<file path="src/rtl/muldiv_sequencer_if.sv">
// Request/response bundle for the RV32M multiply/divide sequencer.
// The master issues operations; the slave (the sequencer) reports busy/done/result.
interface muldiv_sequencer_if;
  logic        start;
  logic        flush;
  logic [2:0]  op;
  logic [31:0] rs1;
  logic [31:0] rs2;
  logic        busy;
  logic        done;
  logic [31:0] result;

  modport master (output start, flush, op, rs1, rs2, input busy, done, result);
  modport slave  (input start, flush, op, rs1, rs2, output busy, done, result);
endinterface

</file>
<file path="src/rtl/muldiv_sequencer.sv">
// Iterative RV32M multiply/divide unit: 32-step shift-add multiply or restoring
// divide on operand magnitudes, followed by a sign fix-up cycle.
module muldiv_sequencer (
  input logic               clk,
  input logic               rst,
  muldiv_sequencer_if.slave bus
);

  typedef enum logic [1:0] {IDLE = 2'd0, CALC = 2'd1, FIX = 2'd2} state_t;

  function automatic logic [31:0] cneg32(input logic [31:0] v, input logic n);
    return n ? (~v + 32'd1) : v;
  endfunction

  function automatic logic [63:0] cneg64(input logic [63:0] v, input logic n);
    return n ? (~v + 64'd1) : v;
  endfunction

  state_t      state_r, state_next_s;
  logic [2:0]  op_r;
  logic        sign1_r, sign2_r, dz_r, ovf_r, done_r;
  logic [31:0] b_r, acc_hi_r, acc_lo_r, result_r;
  logic [4:0]  cnt_r;

  logic        accept_s, done_next_s;
  logic        rs1_signed_s, rs2_signed_s, sign1_in_s, sign2_in_s, dz_in_s, ovf_in_s;
  logic [31:0] mag1_s, mag2_s, step_hi_s, step_lo_s, fix_result_s;
  logic [32:0] sum_s, rem_shift_s, diff_s;
  logic [63:0] prod_s;

  // Operand decode at the accept edge: signedness, magnitudes and bypass cases.
  always_comb begin
    accept_s     = (state_r == IDLE) && bus.start && !bus.flush;
    rs1_signed_s = bus.op[2] ? !bus.op[0] : (bus.op[1:0] != 2'b11);
    rs2_signed_s = bus.op[2] ? !bus.op[0] : !bus.op[1];
    sign1_in_s   = rs1_signed_s && bus.rs1[31];
    sign2_in_s   = rs2_signed_s && bus.rs2[31];
    mag1_s       = cneg32(bus.rs1, sign1_in_s);
    mag2_s       = cneg32(bus.rs2, sign2_in_s);
    dz_in_s      = bus.op[2] && (bus.rs2 == 32'd0);
    ovf_in_s     = bus.op[2] && !bus.op[0] && (bus.rs1 == 32'h8000_0000) &&
                   (bus.rs2 == 32'hFFFF_FFFF);
  end

  // One iteration: acc_lo holds the multiplier (mul) or the dividend bits still to shift in (div).
  always_comb begin
    step_hi_s   = acc_hi_r;
    step_lo_s   = acc_lo_r;
    sum_s       = {1'b0, acc_hi_r} + (acc_lo_r[0] ? {1'b0, b_r} : 33'd0);
    rem_shift_s = {acc_hi_r, acc_lo_r[31]};
    diff_s      = rem_shift_s - {1'b0, b_r};
    if (op_r[2]) begin
      if (diff_s[32]) begin
        step_hi_s = rem_shift_s[31:0];
        step_lo_s = {acc_lo_r[30:0], 1'b0};
      end else begin
        step_hi_s = diff_s[31:0];
        step_lo_s = {acc_lo_r[30:0], 1'b1};
      end
    end else begin
      step_hi_s = sum_s[32:1];
      step_lo_s = {sum_s[0], acc_lo_r[31:1]};
    end
  end

  // Sign fix-up and result selection; bypassed divides never iterate, so acc_lo still holds |rs1|.
  always_comb begin
    prod_s       = cneg64({acc_hi_r, acc_lo_r}, sign1_r ^ sign2_r);
    fix_result_s = 32'd0;
    case (op_r)
      3'b000: fix_result_s = prod_s[31:0];
      3'b001, 3'b010, 3'b011: fix_result_s = prod_s[63:32];
      3'b100, 3'b101: begin
        if (dz_r) begin
          fix_result_s = 32'hFFFF_FFFF;
        end else if (ovf_r) begin
          fix_result_s = 32'h8000_0000;
        end else begin
          fix_result_s = cneg32(acc_lo_r, sign1_r ^ sign2_r);
        end
      end
      3'b110, 3'b111: begin
        if (dz_r) begin
          fix_result_s = cneg32(acc_lo_r, sign1_r);
        end else if (ovf_r) begin
          fix_result_s = 32'd0;
        end else begin
          fix_result_s = cneg32(acc_hi_r, sign1_r);
        end
      end
      default: fix_result_s = 32'd0;
    endcase
  end

  // Next-state logic; flush kills any in-flight operation without a done pulse.
  always_comb begin
    state_next_s = state_r;
    done_next_s  = 1'b0;
    case (state_r)
      IDLE: begin
        if (accept_s) begin
          state_next_s = (dz_in_s || ovf_in_s) ? FIX : CALC;
        end else begin
          state_next_s = IDLE;
        end
      end
      CALC: begin
        if (bus.flush) begin
          state_next_s = IDLE;
        end else if (cnt_r == 5'd31) begin
          state_next_s = FIX;
        end else begin
          state_next_s = CALC;
        end
      end
      FIX: begin
        state_next_s = IDLE;
        done_next_s  = !bus.flush;
      end
      default: state_next_s = IDLE;
    endcase
  end

  // State register.
  always_ff @(posedge clk or posedge rst) begin
    if (rst) begin
      state_r <= IDLE;
    end else begin
      state_r <= state_next_s;
    end
  end

  // Operand latch, iteration datapath and registered outputs.
  always_ff @(posedge clk or posedge rst) begin
    if (rst) begin
      op_r     <= 3'd0;
      sign1_r  <= 1'b0;
      sign2_r  <= 1'b0;
      dz_r     <= 1'b0;
      ovf_r    <= 1'b0;
      b_r      <= 32'd0;
      acc_hi_r <= 32'd0;
      acc_lo_r <= 32'd0;
      cnt_r    <= 5'd0;
      done_r   <= 1'b0;
      result_r <= 32'd0;
    end else begin
      done_r <= done_next_s;
      if (accept_s) begin
        op_r     <= bus.op;
        sign1_r  <= sign1_in_s;
        sign2_r  <= sign2_in_s;
        dz_r     <= dz_in_s;
        ovf_r    <= ovf_in_s;
        b_r      <= mag2_s;
        acc_hi_r <= 32'd0;
        acc_lo_r <= mag1_s;
        cnt_r    <= 5'd0;
      end else if (state_r == CALC) begin
        acc_hi_r <= step_hi_s;
        acc_lo_r <= step_lo_s;
        cnt_r    <= cnt_r + 5'd1;
      end
      if (done_next_s) begin
        result_r <= fix_result_s;
      end
    end
  end

  assign bus.busy   = (state_r != IDLE);
  assign bus.done   = done_r;
  assign bus.result = result_r;

endmodule

</file>
<file path="src/flat_wrapper.sv">
// flat-port wrapper written by rule: the top's interface ports become plain ports
module muldiv_sequencer_flat 
  (clk, rst, bus_start, bus_flush, bus_op, bus_rs1, bus_rs2, bus_busy, bus_done, bus_result);
  muldiv_sequencer_if bus_i ();
  input logic clk;
  input logic rst;
  input wire logic [$bits(bus_i.start)-1:0] bus_start;
  input wire logic [$bits(bus_i.flush)-1:0] bus_flush;
  input wire logic [$bits(bus_i.op)-1:0] bus_op;
  input wire logic [$bits(bus_i.rs1)-1:0] bus_rs1;
  input wire logic [$bits(bus_i.rs2)-1:0] bus_rs2;
  output wire logic [$bits(bus_i.busy)-1:0] bus_busy;
  output wire logic [$bits(bus_i.done)-1:0] bus_done;
  output wire logic [$bits(bus_i.result)-1:0] bus_result;
  assign bus_i.start = bus_start;
  assign bus_i.flush = bus_flush;
  assign bus_i.op = bus_op;
  assign bus_i.rs1 = bus_rs1;
  assign bus_i.rs2 = bus_rs2;
  assign bus_busy = bus_i.busy;
  assign bus_done = bus_i.done;
  assign bus_result = bus_i.result;
  muldiv_sequencer u_core (.clk(clk), .rst(rst), .bus(bus_i));
endmodule
</file>
<file path="config.mk">
export PLATFORM = asap7
export DESIGN_NAME = muldiv_sequencer_flat
export DESIGN_NICKNAME = d
export VERILOG_FILES = /design/src/rtl/muldiv_sequencer_if.sv /design/src/rtl/muldiv_sequencer.sv /design/src/flat_wrapper.sv
export SDC_FILE = /design/constraint.sdc
export NUM_CORES = 1
export LEC_CHECK = 0
export ABC_AREA = 1
export BUFFER_PORTS_ARGS = -buffer_cell BUFx2_ASAP7_75t_R
export CAP_MARGIN = 30
export CORE_UTILIZATION = 45
export CORNER = TC
export DETAILED_ROUTE_END_ITERATION = 10
export PLACE_DENSITY_LB_ADDON = 0.3
export SLEW_MARGIN = 10
export SYNTH_ARGS = -nofsm -noshare
export SYNTH_HDL_FRONTEND = slang
export SYNTH_SLANG_ARGS = --single-unit
</file>
<file path="constraint.sdc">
# times in ps, capacitances in fF
create_clock -name clk -period 860 [get_ports clk]
set_input_delay 172 -clock clk [delete_from_list [all_inputs] [get_ports clk]]
set_output_delay 172 -clock clk [all_outputs]
set_load 10 [all_outputs]
</file>
==> results of run 1 <==
-- layer usage --
metal	GRT usage, %	part of all wire (%)	up-vias	wire [um]
M7	0	0.011	-	1
M6	0	0.045	2	4
M5	1.97	1.8	12	159
M4	4.62	13	134	1160
M3	25.4	48	1866	4260
M2	31.2	38	14300	3360
M1	-	-	9447	-
-- flip-flops by register name, summed over array words and instances (netlist names) --
register / cells
u_core.dz_r: 1
u_core.cnt_r: 5
u_core.b_r: 32
u_core.ovf_r: 1
u_core.state_r: 2
u_core.bus.result: 32
u_core.op_r: 3
u_core.bus.done: 1
u_core.acc_hi_r: 32
u_core.acc_lo_r: 32
u_core.sign2_r: 1
u_core.sign1_r: 1
-- cells in the final DEF (no fill, tap or decap), types with 107 or more instances in the layout --
cell	Yosys	final
NOR2x1_ASAP7_75t_R	391	391
NAND2x1_ASAP7_75t_R	370	370
INVx1_ASAP7_75t_R	345	341
AOI21x1_ASAP7_75t_R	275	275
OAI21x1_ASAP7_75t_R	266	266
AO21x1_ASAP7_75t_R	243	243
XOR2x2_ASAP7_75t_R	149	149
DFFASRHQNx1_ASAP7_75t_R	143	143
TIEHIx1_ASAP7_75t_R	1	143
OA21x2_ASAP7_75t_R	107	107
-- worst max-delay path: cells and delay by family, from the launching register on --
kind                   cells  cell delay (ps)
flip-flops                 1              116
buffers and inverters      1               63
AO/OA/AOI/OAI              6              177
AND/OR/NAND/NOR            3              159
-- how the worst max path moves through the flow --
stage,from,slack (ps),to
after floorplan,rst,301,u_core.acc_hi_r[0]
after global placement,u_core.acc_lo_r[31],320,u_core.acc_hi_r[1]
after detailed placement,u_core.acc_hi_r[12],312,u_core.acc_hi_r[1]
after CTS,u_core.acc_hi_r[12],310,u_core.acc_hi_r[1]
after global routing,u_core.acc_hi_r[12],284,u_core.acc_hi_r[7]
final,u_core.acc_hi_r[12],291,u_core.acc_hi_r[5]
-- per-stage QoR --
step	power (W)	hold WS, ps
after floorplan	0.00193	55.8
after global placement	0.00208	63.9
after detailed placement	0.00209	65.2
after CTS	0.00235	64.9
after global routing	0.00244	66.9
final	0.00238	64.4
-- final cells by class --
cell class | count | area [sq um]
Clock buffer | 20 | 5.89
Fill cell | 3770 | 360
Timing Repair Buffer | 120 | 9.27
Clock inverter | 12 | 1.62
Tie cell | 143 | 6.25
Tap cell | 243 | 7.09
Sequential cell | 143 | 54.2
Inverter | 363 | 16.2
Multi-Input combinational cell | 2209 | 232
-- power by group through the flow --
stage          sequential, W  combinational (W)  clock [W]
3_5_place_dp        0.000385            0.00171          0
5_1_grt             0.000389            0.00179   0.000267
6_report            0.000387            0.00173   0.000257
4_1_cts             0.000382            0.00171   0.000259
2_1_floorplan       0.000281            0.00165          0
3_3_place_gp        0.000384            0.00169          0
-- cell families (layout without fill, tap and decap cells) --
kind of cell / count (synthesis) / in the layout / share of synthesized area (%)
simple gates: 1077 / 1077 / 31.4
fa+ha+maj: 2 / 2 / 0.129
xor+xnor: 181 / 181 / 9.18
buf+inv: 521 / 515 / 9.45
other cells: 1 / 143 / 0.0138
flops: 143 / 143 / 17.1
compound gates: 949 / 949 / 32.7
==> flow_summary_export.csv, run 1 <==
group,metric,value,unit
sta,fin_skew,16.6,ps
drt,drt_pass1_iterations,4,
synthesis,yosysUniqueCellTypes,45,
pwr,power_report.internal_total,0.00106,W
min_path,min-delay-start,"u_core.bus.result[13]",
synthesis,ys_ff_latch,143,
clocking,cts_resized,0,
run,max_cap_violations,0,
place,portBuffers,104,
cells_and_area,design.final.nets,3070,
pwr,p_sw_share,55.6,%
clocking,clk-insertion-delay-late,91,ps
synthesis,post-synth-top-area-cell,"DFFASRHQNx1_ASAP7_75t_R",
sta,totalNegativeSetupSlack,0,ps
synthesis,synth_async_sr_flop_share,100,%
sta,setup_ws,291,ps
floorplan,core,693,sq um
synthesis,ys_dominant_reg_cell,"DFFASRHQNx1_ASAP7_75t_R",
sta,unrepaired_setup_endpoints_after_global_routing,"false",
worst_setup_path,crit_chain,"INVx1 -> NAND2x1 -> AOI21x1 -> AOI21x1 -> OAI21x1 -> OAI21x1 -> NAND3x2 -> NAND2x2 -> AOI211x1 -> OAI21x1",
floorplan,initial_utilization,45.7,%
clocking,post-cts-setup-buffer-count,0,
worst_setup_path,setup.reg_to_reg.worst_slack,291,ps
place,pre_cts_slack,312,ps
synthesis,syn_area,317,sq um
floorplan,placement_rows,97,
status,run_status,"completed",
clocking,tritoncts,"built",
worst_setup_path,setup.worst_path.end_class,"flip-flop",
min_path,worst_hold_path_ep,"u_core.bus.result[13]",
cells_and_area,antennaDiodeCount,0,
sta,timing.slew.headroom,14.0,%
worst_setup_path,critPathMaxStageDelay,116,ps
pwr,power.ir.vdd_worst,0.00255,V
grt,global_route.usage.total,13.0,%
pwr,power_frac_seq,16.3,%
floorplan,die_w,28.5,um
grt,grt_overflow_total,0,
min_path,hold-path-cell-count,1,
drt,antenna_violating_nets_post_route,0,
drt,detail_route.wl_per_cell,2.75,um
clocking,clock_sinks,143,
min_path,hold_class,"flip-flop to flip-flop",
sta,final_hold_violation_count,0,
sta,worst_slew_pin_slew,275,ps
grt,pin_count_of_the_biggest_net_entering_global_routing,106,
grt,first_global_vias,22500,
synthesis,synthTopCellsByCount,"NOR2x1_ASAP7_75t_R, NAND2x1_ASAP7_75t_R, INVx1_ASAP7_75t_R",
clocking,root_buffer,"BUFx8_ASAP7_75t_R",
sta,post-route-period-util,66.1,%
drt,routed_wirelength,8.94,mm
worst_setup_path,cp.arrival,628,ps
cells_and_area,fin_util,48.1,%
synthesis,synth.yosys.warnings,1,
pwr,pwr_density_cell,7140,nW/um^2
place,placed_area,326,sq um
drt,drt-vias-per-instance,7.92,
clocking,ctsHoldBuffers,0,
pwr,clock_power_share,10.8,%
clocking,clk_path_buf_depth,2,
sta,achievable-frequency,1760,MHz
clocking,htreeDepth,4,
worst_setup_path,critPathLaunchType,"flip-flop",
floorplan,design.portCount,105,
drt,first_iter_violations,506,
synthesis,post_synth_main_area_contributors,"DFFASRHQNx1_ASAP7_75t_R, NOR2x1_ASAP7_75t_R, NAND2x1_ASAP7_75t_R",
synthesis,synth.most_common_cell,"NOR2x1_ASAP7_75t_R",
worst_setup_path,critical_path.reg2reg.endpoint,"u_core.acc_hi_r[5]",
worst_setup_path,rr_worst_depth,10,
drt,remaining_drc_errors,0,
worst_setup_path,worstPathMaxFanout,42,
cells_and_area,fin_cells,3253,
pwr,power.share.combinational,72.9,%
pwr,leakage_power,241,nW
cells_and_area,layout-area-overhead-vs-synth,5.17,%
synthesis,synthesis.instances,2874,
pwr,p_sw,0.00132,W
cells_and_area,layout-drive-gt1-share,20.0,%
worst_setup_path,critPathSlowestCell,"DFFASRHQNx1_ASAP7_75t_R",
drt,total_via_count_in_the_routed_design,25800,
synthesis,portion_of_the_post_synthesis_area_used_by_sequential_elements,17.1,%
clocking,cts_buffers,17,
worst_setup_path,critPathKind,"flip-flop to flip-flop",
worst_setup_path,r2r-start,"u_core.acc_hi_r[12]",
synthesis,synth_top_area_share,17.1,%
place,place_congestion,0.664,
sta,final_max_slew_viol_count,0,
worst_setup_path,crit_required,919,ps
sta,timing.final.setup_violations,0,
place,place.detailed.instances,3221,
floorplan,die-area,814,sq um
floorplan,die_height,28.5,um
sta,finalCriticalPeriod,569,ps
grt,grt_first_pass_wirelength,13.2,mm
clocking,clk_transition_reported_paths,14,ps
worst_setup_path,crit_path_frequent_cell,"OAI21x1_ASAP7_75t_R",
cells_and_area,design_area,333,sq um
synthesis,average_size_of_a_mapped_cell,0.110,sq um
place,detailed_placer_s_ending_hpwl,7.18,mm
Note: power is estimated with default switching activity, not from simulation.
==> run 2: changes to the inputs <==
Clock period 860 ps to 512 ps, I/O delays scaled along.
==> run 2 against run 1 <==
- non-clock buffer count increased by 81
- first-iteration DRC count increased by 0.99%
- global-route usage increased by 0.16 points
- setup slack got worse by 270 ps
- critical endpoint is now u_core.acc_hi_r[28]
- largest power group unchanged
- highest routed layer is now M6
==> flow_summary_export.csv, run 2 (synthesis gave the netlist of run 1 again) <==
group,metric,value,unit
clocking,ctsHoldBuffers,0,
sta,timing.final.setup_violations,0,
sta,unrepaired_setup_endpoints_after_global_routing,"false",
drt,remaining_drc_errors,0,
drt,drt-vias-per-instance,7.85,
grt,pin_count_of_the_biggest_net_entering_global_routing,120,
drt,m3_length,4.28,mm
worst_setup_path,setup.reg_to_reg.worst_slack,18,ps
cells_and_area,filler_cell_count,3743,
grt,grt_overflow_total,0,
sta,fin_skew,7.65,ps
clocking,clock_sinks,143,
drt,highest_metal_layer_with_signal_wires,"M6",
clocking,cts_resized,0,
sta,final_max_slew_viol_count,0,
sta,achievable-frequency,2030,MHz
clocking,clk_path_buf_depth,2,
drt,routed_wirelength,9.05,mm
floorplan,core,693,sq um
cells_and_area,layout-area-overhead-vs-synth,7.50,%
sta,timing.slew.headroom,26.0,%
worst_setup_path,path_buf_inv,2,
cells_and_area,layout.cells.most_common_list,"NOR2x1_ASAP7_75t_R, NAND2x1_ASAP7_75t_R, INVx1_ASAP7_75t_R",
sta,finalCriticalPeriod,494,ps
drt,m4RoutedLength,1.12,mm
worst_setup_path,critical_path.top_delay_family,"simple AND/OR/NAND/NOR gates",
clocking,htreeDepth,4,
place,detailed_placer_s_ending_hpwl,7.41,mm
worst_setup_path,critical_path.reg2reg.endpoint,"u_core.acc_hi_r[28]",
place,portBuffers,104,
drt,first_iter_violations,511,
drt,drt_pass1_iterations,4,
floorplan,die_height,28.5,um
worst_setup_path,crit_chain,"BUFx6f -> NOR2x1 -> XOR2x2 -> NOR2x2 -> NAND2x1 -> INVx1 -> AOI21x1 -> AOI21x1 -> AOI21x1 -> OAI21x1 -> NOR2x1 -> AOI21x1 -> OAI21x1",
sta,worst_slew_pin_slew,237,ps
min_path,hold_class,"input pin to async pin",
worst_setup_path,worstPathMaxFanout,39,
status,run_status,"completed",
worst_setup_path,crit_path_frequent_cell,"AOI21x1_ASAP7_75t_R",
sta,final_hold_violation_count,0,
worst_setup_path,crit_required,569,ps
worst_setup_path,path_depth,13,
sta,final.hold.worst_slack,39.5,ps
worst_setup_path,critical_path.startpoint,"u_core.acc_lo_r[0]",
cells_and_area,antennaDiodeCount,0,
worst_setup_path,setup.worst_path.end,"u_core.acc_hi_r[28]",
place,place_congestion,0.652,
drt,detail_route.wl_per_cell,2.71,um
clocking,post-cts-setup-buffer-count,0,
clocking,tritoncts,"built",
drt,antenna_violating_nets_post_route,0,
cells_and_area,design.final.nets,3151,
cells_and_area,mostFrequentLayoutCell,"NOR2x1_ASAP7_75t_R",
pwr,pwr_density_cell,12000,nW/um^2
cells_and_area,layout-drive-gt1-share,22.1,%
clocking,clk-insertion-delay-late,83,ps
sta,post-route-period-util,96.4,%
clocking,root_buffer,"BUFx8_ASAP7_75t_R",
grt,first_global_vias,22800,
sta,totalNegativeSetupSlack,0,ps
pwr,report.power.total,0.00410,W
cells_and_area,fin_cells,3334,
worst_setup_path,critPathKind,"flip-flop to flip-flop",
place,place.detailed.instances,3302,
worst_setup_path,rr_worst_depth,13,
worst_setup_path,setup.worst_path.end_class,"flip-flop",
worst_setup_path,r2r-start,"u_core.acc_lo_r[0]",
clocking,clk_transition_reported_paths,13,ps
worst_setup_path,critPathSlowestCell,"DFFASRHQNx1_ASAP7_75t_R",
floorplan,design.portCount,105,
worst_setup_path,critPathMaxStageDelay,79,ps
floorplan,die-area,814,sq um
clocking,cts_buffers,17,
drt,total_via_count_in_the_routed_design,26200,
drt,wirelength_m2,3.41,mm
grt,global_route.usage.total,13.1,%
pwr,power.ir.vdd_worst,0.00446,V
run,max_cap_violations,0,
floorplan,die_w,28.5,um
grt,grt_first_pass_wirelength,13.4,mm
floorplan,placement_rows,97,
floorplan,initial_utilization,45.7,%
pwr,leakage_power,253,nW
worst_setup_path,critPathLaunchType,"flip-flop",
worst_setup_path,cp.arrival,550,ps
run 2: cell types whose count changed in the layout (fill, tap and decap cells not counted):
cell,change
BUFx6f_ASAP7_75t_R,+7
BUFx10_ASAP7_75t_R,+2
INVx4_ASAP7_75t_R,-4
BUFx8_ASAP7_75t_R,+3
INVx3_ASAP7_75t_R,+3
BUFx3_ASAP7_75t_R,+74
BUFx2_ASAP7_75t_R,+1
CKINVDCx5p33_ASAP7_75t_R,-2
INVx6_ASAP7_75t_R,-3
run 2: final cells by class:
cell class                      count  area (sq um)  share of cell area (%)
Multi-Input combinational cell   2209           232                    68.3
Sequential cell                   143          54.2                    15.9
Timing Repair Buffer              201          16.8                    4.93
Inverter                          363          16.2                    4.77
Tap cell                          243          7.09                    2.08
Clock buffer                       26          6.90                    2.03
Tie cell                          143          6.25                    1.84
Clock inverter                      6         0.496                   0.146
run 2: worst reg2reg max path, stage delays in order, from the launching register on:
cell and delay, ps:
DFFASRHQNx1_ASAP7_75t_R 79, BUFx6f_ASAP7_75t_R 44, NOR2x1_ASAP7_75t_R 87, XOR2x2_ASAP7_75t_R 52
NOR2x2_ASAP7_75t_R 18, NAND2x1_ASAP7_75t_R 26, INVx1_ASAP7_75t_R 21, AOI21x1_ASAP7_75t_R 23
AOI21x1_ASAP7_75t_R 26, AOI21x1_ASAP7_75t_R 25, OAI21x1_ASAP7_75t_R 14, NOR2x1_ASAP7_75t_R 25
AOI21x1_ASAP7_75t_R 15, OAI21x1_ASAP7_75t_R 13
run 2: worst min path at each step:
stage / from / to / cells after the start / slack [ps]
final: rst / u_core.acc_hi_r[22] / 2 / 39
after global routing: rst / u_core.acc_hi_r[22] / 2 / 34
after CTS: rst / u_core.acc_hi_r[28] / 2 / 37
after detailed placement: u_core.bus.result[4] / u_core.bus.result[4] / 1 / 59
after global placement: u_core.bus.result[4] / u_core.bus.result[4] / 1 / 59
after floorplan: u_core.bus.result[3] / u_core.bus.result[3] / 1 / 56
run 2: where the power goes:
part,internal [W],switching [W],leakage (nW)
clock network,0.000286,0.000161,11.2
registers,0.000396,0.000160,23.9
logic,0.00120,0.00190,218
run 2: through the flow:
stage / worst slack [ps] / utilization, % / cell area, sq um
2_1_floorplan: 22.7 / - / 323
3_3_place_gp: 56.2 / 48.1 / 333
3_5_place_dp: 49.1 / 48.1 / 333
4_1_cts: 46.2 / 49.1 / 340
5_1_grt: 9.77 / 49.1 / 340
6_report: 18.5 / 49.1 / 340
run 2: routing by layer:
layer	track usage, %	up-vias
M1	-	9609
M7	0	-
M4	3.89	170
M5	2.77	4
M6	0	0
M3	25.8	1876
M2	31.6	14500
==> run 3: changes to the inputs <==
Settings changed: CTS_BUF_LIST set to BUFx8_ASAP7_75t_R, SETUP_SLACK_MARGIN set to 2.0.
==> run 3 against run 2 <==
- cell count did not move
- critical endpoint unchanged
- sequential power about the same
- register-to-register slack improved by 6 ps
- non-clock buffer count stayed put
- worst hold slack better by 11 ps
- sequential share of layout area rose by 0.14 points
- highest routed layer unchanged
==> flow_summary_export.csv, run 3 (synthesis gave the netlist of run 1 again) <==
group,metric,value,unit
status,run_status,"completed",
clocking,root_buffer,"BUFx8_ASAP7_75t_R",
worst_setup_path,critPathKind,"flip-flop to flip-flop",
sta,timing.final.setup_violations,0,
min_path,hold_class,"input pin to async pin",
sta,worst_slew_pin_slew,235,ps
cells_and_area,antennaDiodeCount,0,
floorplan,initial_utilization,45.7,%
clocking,tritoncts,"built",
drt,total_via_count_in_the_routed_design,26400,
clocking,htreeDepth,4,
floorplan,core,693,sq um
floorplan,die-area,814,sq um
drt,first_iter_violations,471,
sta,final.hold.worst_slack,50.1,ps
pwr,report.power.total,0.00393,W
clocking,post-cts-setup-buffer-count,0,
sta,final_max_slew_viol_count,0,
cells_and_area,layout.cells.most_common_list,"NOR2x1_ASAP7_75t_R, NAND2x1_ASAP7_75t_R, INVx1_ASAP7_75t_R",
worst_setup_path,setup.worst_path.end_class,"flip-flop",
sta,totalNegativeSetupSlack,0,ps
cells_and_area,sequential_cell_area,54.2,sq um
place,placed_area,333,sq um
place,place_congestion,0.652,
sta,achievable-frequency,2050,MHz
grt,grt_first_pass_wirelength,13.3,mm
cells_and_area,filler_cell_count,3758,
sta,final_hold_violation_count,0,
worst_setup_path,critPathMaxStageDelay,80,ps
drt,routed_wirelength,9.05,mm
grt,global_route.usage.total,13.1,%
cells_and_area,design.final.nets,3151,
clocking,clock_sinks,143,
sta,timing.slew.headroom,26.5,%
worst_setup_path,worstPathMaxFanout,39,
drt,antenna_violating_nets_post_route,0,
sta,fin_skew,5.74,ps
drt,drt-vias-per-instance,7.91,
cells_and_area,mostFrequentLayoutCell,"NOR2x1_ASAP7_75t_R",
drt,wirelength_m2,3.40,mm
clocking,cts_resized,0,
worst_setup_path,crit_required,558,ps
sta,unrepaired_setup_endpoints_after_global_routing,"false",
floorplan,die_w,28.5,um
clocking,clk-insertion-delay-late,70,ps
drt,remaining_drc_errors,0,
sta,finalCriticalPeriod,488,ps
cells_and_area,multi_input_comb_area,232,sq um
worst_setup_path,crit_chain,"BUFx6f -> NOR2x1 -> XOR2x2 -> NOR2x2 -> NAND2x1 -> INVx1 -> AOI21x1 -> AOI21x1 -> AOI21x1 -> OAI21x1 -> NOR2x1 -> AOI21x1 -> OAI21x1",
pwr,pwr_density_cell,11600,nW/um^2
drt,drt_pass1_iterations,4,
drt,m3_length,4.28,mm
grt,first_global_vias,22700,
place,portBuffers,104,
worst_setup_path,crit_path_frequent_cell,"AOI21x1_ASAP7_75t_R",
clocking,ctsHoldBuffers,0,
floorplan,placement_rows,97,
cells_and_area,layout-area-overhead-vs-synth,6.57,%
worst_setup_path,rr_worst_depth,13,
cells_and_area,fin_cells,3334,
grt,grt_overflow_total,0,
floorplan,die_height,28.5,um
grt,pin_count_of_the_biggest_net_entering_global_routing,120,
pwr,leakage_power,247,nW
pwr,power.ir.vdd_worst,0.00377,V
cells_and_area,layout-drive-gt1-share,22.1,%
cells_and_area,design_area,337,sq um
drt,detail_route.wl_per_cell,2.71,um
clocking,clk_path_buf_depth,2,
worst_setup_path,critPathSlowestCell,"DFFASRHQNx1_ASAP7_75t_R",
worst_setup_path,critPathLaunchType,"flip-flop",
clocking,cts_buffers,17,
sta,post-route-period-util,95.2,%
run,max_cap_violations,0,
drt,m4RoutedLength,1.13,mm
place,detailed_placer_s_ending_hpwl,7.41,mm
floorplan,design.portCount,105,
worst_setup_path,cp.arrival,534,ps
place,place.detailed.instances,3302,
clocking,clk_transition_reported_paths,16,ps
-- run 3: cell types whose count changed in the layout (fill, tap and decap cells not counted) --
| cell | before | now |
|---|---|---|
| BUFx10_ASAP7_75t_R | 5 | 1 |
| BUFx16f_ASAP7_75t_R | 16 | 0 |
| BUFx2_ASAP7_75t_R | 105 | 104 |
| BUFx8_ASAP7_75t_R | 5 | 21 |
| INVx1_ASAP7_75t_R | 341 | 342 |
| INVx2_ASAP7_75t_R | 21 | 25 |
-- run 3: path summary, 6_finish.rpt --
| path | from | end | slack, ps |
|---|---|---|---|
| max | u_core.acc_lo_r[0] | u_core.acc_hi_r[28] | 24 |
| min | rst | u_core.acc_hi_r[22] | 50 |
| max reg2reg | u_core.acc_lo_r[0] | u_core.acc_hi_r[28] | 24 |
| min in group clk | bus_op[0] | u_core.op_r[0] | 58 |
| max in group asynchronous | rst | u_core.b_r[31] | 352 |
| min reg2reg | u_core.bus.result[4] | u_core.bus.result[4] | 59 |
-- run 3: metrics by stage --
step	setup WS, ps	utilization (%)
3_5_place_dp	49.1	48.1
6_report	24.4	48.7
2_1_floorplan	22.7	-
5_1_grt	10.9	48.7
4_1_cts	49.2	48.7
3_3_place_gp	56.2	48.1
-- run 3: worst max-delay path: cells and delay by family, from the launching register on --
family	cells	cell delay [ps]
buffers and inverters	2	64
AOI/OAI and AO/OA	6	113
and+or+nand+nor	4	120
DFF	1	80
xor gates and xnor gates	1	51
-- run 3: layout make-up --
cell class / instances / share of cell area (%)
repair buffers: 201 / 4.97
flip-flops and latches: 143 / 16.1
clock buffers: 21 / 1.09
clock inverters: 11 / 0.229
multi-input cells: 2209 / 68.9
well taps: 243 / 2.10
inverters: 363 / 4.81
tie cells: 143 / 1.85
-- run 3: per-layer routing --
layer / up-vias / GRT usage [%] / share of wire [%]
M7: - / 0 / 0
M6: 0 / 0 / 0.055
M5: 2 / 2.73 / 2.5
M4: 170 / 3.74 / 13
M3: 1981 / 25.7 / 47
M2: 14600 / 31.7 / 38
M1: 9609 / - / -
-- run 3: report_power, final --
group          leakage, nW  internal (W)  switching (W)
clock network         5.81      0.000146       0.000137
logic                  218       0.00120        0.00189
registers             23.9      0.000395       0.000161
total                  247       0.00174        0.00219
